==> src/rtl/aes_key_expander.sv <==
// AES-128 key expander: loads a cipher key word-by-word, expands it into 11 round keys
// and serves them by address. Define AES_KEY_ZEROIZE_EN to add a zeroize input and wipe state.

module aes_sbox (
    input  logic [7:0] a,
    output logic [7:0] s
);
    function automatic logic [7:0] gf_mul(input logic [7:0] x, input logic [7:0] y);
        logic [7:0] p;
        logic [7:0] xa;
        p  = 8'h00;
        xa = x;
        for (int i = 0; i < 8; i++) begin
            if (y[i]) p = p ^ xa;
            xa = {xa[6:0], 1'b0} ^ (xa[7] ? 8'h1b : 8'h00);
        end
        return p;
    endfunction

    logic [7:0] inv;
    logic [7:0] pw;

    // Multiplicative inverse as a^254 (maps 0 to 0), then the affine transform.
    always_comb begin
        inv = 8'h01;
        pw  = gf_mul(a, a);
        for (int i = 0; i < 7; i++) begin
            inv = gf_mul(inv, pw);
            pw  = gf_mul(pw, pw);
        end
    end

    assign s = inv ^ {inv[6:0], inv[7]} ^ {inv[5:0], inv[7:6]}
                   ^ {inv[4:0], inv[7:5]} ^ {inv[3:0], inv[7:4]} ^ 8'h63;
endmodule

// state  | meaning
// IDLE   | waiting for key word 0
// LOAD   | collecting key words 1..3
// EXPAND | computing round key rnd (1..10), one per cycle
// DONE   | all round keys valid; a new word restarts loading
// ZERO   | clearing entry rnd (0..10), zeroize builds only
module aes_key_expander #(
    parameter int REG_OUT = 1
) (
    input  logic         clk,
    input  logic         reset,
    input  logic         key_valid,
    input  logic [31:0]  key_data,
`ifdef AES_KEY_ZEROIZE_EN
    input  logic         zeroize,
`endif
    output logic         key_ready,
    input  logic [3:0]   round_key_addr,
    output logic [127:0] round_key,
    output logic         keys_valid,
    output logic         busy
);
    typedef enum logic [2:0] {
        S_IDLE, S_LOAD, S_EXPAND, S_DONE
`ifdef AES_KEY_ZEROIZE_EN
        , S_ZERO
`endif
    } state_t;

    state_t        state, state_nxt;
    logic [1:0]    wcnt, wcnt_nxt;
    logic [3:0]    rnd, rnd_nxt;
    logic [95:0]   key_buf;
    logic [127:0]  prev_key;
    logic [127:0]  rf [0:10];
    logic          rf_we;
    logic [3:0]    rf_waddr;
    logic [127:0]  rf_wdata;
    logic          zero_req;
    logic          xfer;

    function automatic logic [7:0] rcon(input logic [3:0] r);
        case (r)
            4'd1:    return 8'h01;
            4'd2:    return 8'h02;
            4'd3:    return 8'h04;
            4'd4:    return 8'h08;
            4'd5:    return 8'h10;
            4'd6:    return 8'h20;
            4'd7:    return 8'h40;
            4'd8:    return 8'h80;
            4'd9:    return 8'h1b;
            4'd10:   return 8'h36;
            default: return 8'h00;
        endcase
    endfunction

    logic [31:0]  rot, sub, temp, n0, n1, n2, n3;
    logic [127:0] next_key;

    assign rot = {prev_key[23:0], prev_key[31:24]};
    aes_sbox u_sbox0 (.a(rot[31:24]), .s(sub[31:24]));
    aes_sbox u_sbox1 (.a(rot[23:16]), .s(sub[23:16]));
    aes_sbox u_sbox2 (.a(rot[15:8]),  .s(sub[15:8]));
    aes_sbox u_sbox3 (.a(rot[7:0]),   .s(sub[7:0]));

    assign temp     = sub ^ {rcon(rnd), 24'h0};
    assign n0       = prev_key[127:96] ^ temp;
    assign n1       = prev_key[95:64] ^ n0;
    assign n2       = prev_key[63:32] ^ n1;
    assign n3       = prev_key[31:0] ^ n2;
    assign next_key = {n0, n1, n2, n3};

`ifdef AES_KEY_ZEROIZE_EN
    assign zero_req = zeroize && (state != S_ZERO);
`else
    assign zero_req = 1'b0;
`endif

    // A pending zeroize withdraws ready so no word is half-accepted.
    assign key_ready  = (state == S_IDLE || state == S_LOAD || state == S_DONE) && !zero_req;
    assign busy       = (state != S_IDLE) && (state != S_DONE);
    assign keys_valid = (state == S_DONE);
    assign xfer       = key_valid && key_ready;

    always_comb begin
        state_nxt = state;
        wcnt_nxt  = wcnt;
        rnd_nxt   = rnd;
        rf_we     = 1'b0;
        rf_waddr  = rnd;
        rf_wdata  = next_key;
        case (state)
            S_IDLE, S_DONE: begin
                if (xfer) begin
                    state_nxt = S_LOAD;
                    wcnt_nxt  = 2'd1;
                end
            end
            S_LOAD: begin
                if (xfer) begin
                    wcnt_nxt = wcnt + 2'd1;
                    if (wcnt == 2'd3) begin
                        rf_we     = 1'b1;
                        rf_waddr  = 4'd0;
                        rf_wdata  = {key_buf, key_data};
                        state_nxt = S_EXPAND;
                        rnd_nxt   = 4'd1;
                    end
                end
            end
            S_EXPAND: begin
                rf_we = 1'b1;
                if (rnd == 4'd10) state_nxt = S_DONE;
                else              rnd_nxt   = rnd + 4'd1;
            end
`ifdef AES_KEY_ZEROIZE_EN
            S_ZERO: begin
                rf_we    = 1'b1;
                rf_wdata = '0;
                if (rnd == 4'd10) begin
                    state_nxt = S_IDLE;
                    rnd_nxt   = 4'd0;
                end else begin
                    rnd_nxt = rnd + 4'd1;
                end
            end
`endif
            default: state_nxt = S_IDLE;
        endcase
        if (zero_req) begin
`ifdef AES_KEY_ZEROIZE_EN
            state_nxt = S_ZERO;
`endif
            rnd_nxt  = 4'd0;
            wcnt_nxt = 2'd0;
            rf_we    = 1'b0;
        end
    end

    always_ff @(posedge clk) begin
        if (reset) begin
            state    <= S_IDLE;
            wcnt     <= 2'd0;
            rnd      <= 4'd0;
            key_buf  <= '0;
            prev_key <= '0;
        end else begin
            state <= state_nxt;
            wcnt  <= wcnt_nxt;
            rnd   <= rnd_nxt;
            if (xfer)  key_buf  <= {key_buf[63:0], key_data};
            if (rf_we) prev_key <= rf_wdata;
        end
    end

    always_ff @(posedge clk) begin
        if (!reset && rf_we) rf[rf_waddr] <= rf_wdata;
    end

    logic [127:0] rd_data;
    assign rd_data = (round_key_addr <= 4'd10) ? rf[round_key_addr] : '0;

    generate
        if (REG_OUT != 0) begin : g_reg_out
            always_ff @(posedge clk) begin
                if (reset) round_key <= '0;
                else       round_key <= rd_data;
            end
        end else begin : g_comb_out
            always_comb round_key = rd_data;
        end
    endgenerate
endmodule

==> config.mk <==
export PLATFORM = asap7
export DESIGN_NAME = aes_key_expander
export DESIGN_NICKNAME = d
export VERILOG_FILES = /design/src/rtl/aes_key_expander.sv
export SDC_FILE = /design/constraint.sdc
export NUM_CORES = 2
export LEC_CHECK = 0
export CELL_PAD_IN_SITES_DETAIL_PLACEMENT = 0
export CELL_PAD_IN_SITES_GLOBAL_PLACEMENT = 1
export CORE_MARGIN = 1
export CORE_UTILIZATION = 40
export CORNER = BC
export CTS_CLUSTER_DIAMETER = 50
export DETAILED_ROUTE_END_ITERATION = 10
export DONT_BUFFER_PORTS = 1
export PLACE_DENSITY_LB_ADDON = 0.1
export SETUP_SLACK_MARGIN = 10.0
export SLEW_MARGIN = 20
export SYNTH_ARGS = -nofsm -noshare
export SYNTH_HDL_FRONTEND = slang
export SYNTH_HIERARCHICAL = 1
export SYNTH_MINIMUM_KEEP_SIZE = 0
export SYNTH_SLANG_ARGS = --single-unit
==> constraint.sdc <==
# times in ps, capacitances in fF
create_clock -name clk -period 3510 [get_ports clk]
set_input_delay 526.5 -clock clk [delete_from_list [all_inputs] [get_ports clk]]
set_output_delay 526.5 -clock clk [all_outputs]
set_load 0.5 [all_outputs]
# Yosys cells after proc, flatten, opt, wreduce, memory -nomap -nowiden
# Memories as Yosys holds them, arrays and structs flattened. A register that Yosys moved wholly into a read port is not among the register bits.
# Index checks and enable logic that the tools add are counted.
# W data, S select, Z words.
[classes]
bitwise = 782
eq_ne = 11
n_reduce_logical = 15
magnitude_cmp = 1
n_mux = 837
n_addsub = 2
[ops]
columns = ["cell", "count"]
rows = [
  ["$xor A8 B8 Y8", 744],
  ["$mux W8", 420],
  ["$mux W5", 368],
  ["$mux W128", 3],
  ["$xor A32 B32 Y32", 5],
  ["$mux W4", 12],
  ["$mux W7", 4],
  ["$not A1 Y1 const A", 28],
  ["$mux W3", 8],
  ["$mux W6", 4],
  ["$not A4 Y4", 4],
  ["$mux W2", 6],
  ["$pmux W3 S3", 1],
  ["$mux W1", 8],
  ["$ne A2 B2 Y1 const B", 4],
  ["$pmux W4 S2", 1],
  ["$reduce_and A4 Y1", 2],
  ["$eq A3 B2 Y1 const B", 2],
  ["$add A4 B1 Y4 const B", 1],
  ["$eq A4 B4 Y1 const B", 1],
  ["$le A4 B4 Y1 const B", 1],
  ["$pmux W2 S2", 1],
  ["$reduce_bool A2 Y1", 2],
  ["$reduce_or A2 Y1", 2],
  ["other kinds (13)", 16],
]
[word_totals]
input_bits = 39
n_memories = 2
regBits = 233
mem_bits_rw = 1408
rom_bits = 128
output_inout_bits = 131
wordCells = 1655
[mem_list]
columns = ["memory", "words", "word_bits", "rd", "rd_clocked_by_memory_dff", "wr", "line", "source"]
rows = [
  ["rf", 11, 128, 1, 1, 1, "71", "logic [127:0] rf [0:10];"],
  ["(no name shown)", 16, 8, 1, 1, 0, "79", "case (r)"],
]

# Longest topological paths before layout
[logic_depth]
depth_word = 140
ltp_mapped = 61
depth_no_buf = 52

# By module
# The synthesis kept the hierarchy.
[by_module_without_submodules]
columns = ["mod", "cells_per_inst", "instances", "area_each_um2"]
rows = [
  ["aes_key_expander", 9349, 1, 1203.871],
  ["aes_sbox", 1747, 4, 216.309],
]

# Worst setup path before layout
# No wires, ideal clock.
[synth_timing]
path_kind = "reg-to-reg"
from = "reg prev_key[31]"
to = "mem rf[1][0]"
stages_incl_launch_ff = 58
setup_slack_ps = 2085.8
synth_period_minus_slack_ps = 1424.2
arrival_time_ps = 1409.1
required_time_ps = 3494.9
path_cell_list = "DFFHQNx1 -> INVx1 -> BUFx6f -> XNOR2x2 -> NOR2x2 -> XNOR2x2 -> XNOR2x1 -> AND4x1 -> OR3x1 -> AND2x4 -> XNOR2x1 -> XNOR2x2 -> XNOR2x2 -> BUFx6f -> AO21x1 -> AO21x1 -> NAND2x1 -> AND3x1 -> [22 not listed] -> OR3x1 -> BUFx4f -> AND3x2 -> OR3x2 -> AND3x2 -> XNOR2x2 -> XNOR2x1 -> XNOR2x2 -> XOR2x1 -> XNOR2x2 -> XOR2x2 -> XNOR2x2 -> XNOR2x2 -> XNOR2x2 -> XNOR2x2 -> AO21x1 -> BUFx2 -> OA21x2"
[synth_via]
elab_chain_cells = 137
word_cells_on_any_way = 394
cone_classes = "202 x mux; 192 x bitwise"
[synth_lines]
columns = ["item", "line", "source"]
rows = [
  ["from (decl)", "70", "logic [127:0] prev_key;"],
  ["from (signal assigned)", "189", "if (rf_we) prev_key <= rf_wdata;"],
  ["$mux W5 or $mux W8 (tied branches)", "15, 14", ""],
  ["$xor A8 B8 Y8 (on tied branches)", "15, 14", ""],
  ["$xor A8 B8 Y8 or $mux W8 (tied branches)", "14", "if (y[i]) p = p ^ xa;"],
  ["$mux W8 or $xor A8 B8 Y8 (tied branches)", "14", ""],
  ["$xor A8 B8 Y8 or $mux W8 (tied branches)", "14", ""],
  ["$mux W8 or $xor A8 B8 Y8 (tied branches)", "14", ""],
  ["$xor A8 B8 Y8 or $mux W8 (tied branches)", "14", ""],
  ["$mux W8 or $xor A8 B8 Y8 (tied branches)", "14", ""],
  ["[121 not listed]", "n/a", ""],
  ["net sub[0]", "94", "logic [31:0] rot, sub, temp, n0, n1, n2, n3;"],
  ["$xor A32 B32 Y32 *", "103", "assign temp = sub ^ {rcon(rnd), 24'h0};"],
  ["$xor A32 B32 Y32 *", "104", "assign n0 = prev_key[127:96] ^ temp;"],
  ["$xor A32 B32 Y32 *", "105", "assign n1 = prev_key[95:64] ^ n0;"],
  ["$xor A32 B32 Y32 *", "106", "assign n2 = prev_key[63:32] ^ n1;"],
  ["$xor A32 B32 Y32 *", "107", "assign n3 = prev_key[31:0] ^ n2;"],
  ["$mux W128", "139", "if (wcnt == 2'd3) begin"],
  ["$mux W128", "137", "if (xfer) begin"],
  ["$mux W128 *", "129", "case (state)"],
  ["to (decl)", "71", ""],
]
# Mark *: on every way through the listed nets, which the timed path passes. The rest lies on a longest branch.

# Final worst setup path
[layout_timing]
from = "reg prev_key[31]"
to = "mem rf[1][4]"
[layout_via]
elab_chain_cells = 136
word_cells_on_any_way = 393
cone_classes = "202 x mux; 191 x bitwise"
[layout_lines]
columns = ["item", "line"]
rows = [
  ["$mux W5 or $mux W8 (tied branches)", "15, 14"],
  ["$xor A8 B8 Y8 (on tied branches)", "15, 14"],
  ["$xor A8 B8 Y8 or $mux W8 (tied branches)", "14"],
  ["$mux W8 or $xor A8 B8 Y8 (tied branches)", "14"],
  ["$xor A8 B8 Y8 or $mux W8 (tied branches)", "14"],
  ["$mux W8 or $xor A8 B8 Y8 (tied branches)", "14"],
  ["$xor A8 B8 Y8 or $mux W8 (tied branches)", "14"],
  ["$mux W8 or $xor A8 B8 Y8 (tied branches)", "14"],
  ["[120 not listed]", "n/a"],
  ["net sub[4]", "94"],
  ["$xor A32 B32 Y32 *", "103"],
  ["$xor A32 B32 Y32 *", "104"],
  ["$xor A32 B32 Y32 *", "105"],
  ["$xor A32 B32 Y32 *", "106"],
  ["$xor A32 B32 Y32 *", "107"],
  ["$mux W128", "139"],
  ["$mux W128", "137"],
  ["$mux W128 *", "129"],
]
# Marks and branches as above.

==> impl_metrics.tcl <==
set metrics [dict create \
    critPathMaxFanout 22 \
    dieArea_mm2 0.00546 \
    r2r_cells 52 \
    clk_latency_ps 97 \
    max_freq_mhz 571 \
    fin_nets 15400 \
    grt_pass1_vias 121000 \
    avgSynthCellArea_um2 0.127 \
    finClkSkew_ps 16.4 \
    worstSetupPathDepth 52 \
    die_w_um 73.9 \
    cp_top_family "XOR/XNOR gates" \
    worst_setup_path_end_kind "flip-flop" \
    path_class "reg -> reg" \
    maxCapViolCount 0 \
    dpl_worst_slack_ps 1787 \
    violations "max-slew violations" \
    vias 143000 \
    final_common_cell "NAND2x1" \
    drive_above_1_share_pct 45.4 \
    status "finished with violations" \
    wl_m2_um 25000 \
    power.density_mw_per_mm2 933 \
    ir_drop_mv 0.718 \
    area_delta_synth_final_pct 0.409 \
    clock-sinks 1776 \
    cts_setup_buffers 0 \
    holdPathStages 2 \
    worst_path_most_repeated_cell "XNOR2x1" \
    post-route-min-period_ps 1752 \
    htree_num_levels 3 \
    rsz0062_at_grt "no" \
    port_buffers 0 \
    hpwlAfterDp_um 38000 \
    hold_viol 0 \
    critPathBufInv 2 \
    path_clk_slew_ps 15 \
    mostFrequentLayoutCells "NAND2x1, XNOR2x2, OA21x2, DFFHQNx1, OA211x2" \
    hold_ws_ps 44.4 \
    cts_tree "built" \
    finalWeightedCongestion 0.581 \
    yosys_most_used_dff "DFFHQNx1" \
    ctsRootBufferMaster "BUFx16f" \
    grt.overflow.total 0 \
    post-route-period-util_pct 49.9 \
    die_y_um 73.9 \
    start_util_pct 40.1 \
    crit_slowest_cell "INVx1" \
    grt_start_max_net_pins 239 \
    startpoint_type "flip-flop" \
    drtIter0Drc 2620 \
    hold_class "reg -> reg" \
    setup_viol 0 \
    drt_pre_antenna_iters 4 \
    finalSetupTns_ps 0 \
    clk_path_buf_depth 3 \
    grt.total_usage_pct 11.9 \
    ios 170 \
    coreArea_mm2 0.00516 \
    ctsResizeCount 0 \
    fin_ws_ps 1758 \
    tightest_slew_ps 438 \
    ys_seq_area_share_pct 25.0 \
    netlist_area_mm2 0.00207 \
    numCtsBuffers 94 \
    yosys_warnings 36 \
    fillers 25900 \
    post-route-drc-count 0 \
    slew_viol_final 39 \
    post_drt_wl_per_cell_um 3.49 \
    yosysUniqueCellTypes 56 \
    synth_nets 16400 \
    row_count 266 \
    antenna_left 0 \
    ys_ff_latch 1776 \
    slew_headroom_pct -36.8 \
    finalPower_w 0.00194 \
    dr_wl_m3_um 27800 \
    viasPerCell 8.76 \
    synthCells 16300 \
    required_ps 3591 \
    wl_um 56800 \
    wl_m4_um 3350 \
    grt_pass1_wl_um 80100 \
    post-route-cell-area_mm2 0.00208 \
    n_antenna_cell 0 \
    place_area_mm2 0.00201 \
    holdBufCountCts 0 \
    crit_path_max_incr_delay_ps 80 \
    synthArstFlopShare_pct 0 \
    arrival_ps 1833 \
    leakagePower_nw 1520 \
]
## cell families after synthesis
kind of cell | synth area share, %
fa+ha+maj | 0.101
simple gates | 23.7
xor+xnor | 18.1
buf+inv | 6.68
flops | 25.0
compound gates | 26.4
## registers in the layout (all words and copies together) (netlist names), named ones only
signal     cells
rf          1408
prev_key     128
round_key    128
key_buf       96
rnd            4
state          2
wcnt           2
## report_power, final
group	total, W	internal [W]	switching [W]
combinational	0.000354	0.000179	0.000173
sequential	0.000839	0.000804	0.0000350
clock	0.000746	0.000444	0.000301
## cells in the mapped netlist (323+ instances only)
| cell type | number | share of area (%) |
|---|---|---|
| AND3x1 | 476 | 2.0 |
| XNOR2x2 | 1894 | 15 |
| OA21x2 | 1789 | 8.8 |
| OA211x2 | 1178 | 6.6 |
| OAI21x1 | 323 | 1.8 |
| DFFHQNx1 | 1776 | 25 |
| AND2x2 | 1031 | 4.4 |
| OR3x1 | 479 | 2.0 |
| BUFx2 | 792 | 2.8 |
| NAND2x1 | 2394 | 10 |
| AO21x1 | 748 | 3.2 |
| INVx1 | 922 | 1.9 |
## routing by layer
layer / up-vias / part of all wire, % / global-route usage [%]
M7: - / 0 / 0
M6: 0 / 0.021 / 0.0248
M5: 4 / 1.1 / 0.975
M4: 378 / 5.9 / 2.17
M3: 5122 / 49 / 24.9
M2: 83700 / 44 / 29.7
M1: 53500 / - / -
## cell type report
type | count | area, um^2 | share of cell area (%)
Clock buffer | 135 | 50.6 | 2.43
Multi-Input combinational cell | 12500 | 1410 | 68.1
Sequential cell | 1776 | 518 | 24.9
Tap cell | 800 | 23.3 | 1.12
Inverter | 931 | 41.1 | 1.98
Clock inverter | 42 | 6.14 | 0.295
Timing Repair Buffer | 128 | 24.7 | 1.19
## through the flow
stage               cells  util (%)
global route        16300      40.2
detailed placement  16100      39.0
finish              16300      40.2
global placement    16100      38.9
floorplan           16300         -
CTS                 16300      40.1
## worst register-to-register path: cells and delay by family (launching register included)
kind / cells / stage delay [ps]
compound gates: 15 / 475
flops: 1 / 68
simple gates: 13 / 403
xor+xnor: 22 / 638
buf+inv: 2 / 156
## worst paths after layout
path / to / slack, ps / startpoint
setup / recovery: rf[1][4] / 1758 / prev_key[31]
hold / removal: rf[8][29] / 44 / rf[8][29]
setup reg to reg: rf[1][4] / 1758 / prev_key[31]
hold reg to reg: rf[8][29] / 44 / rf[8][29]
Power figures use the tool's default switching activity.
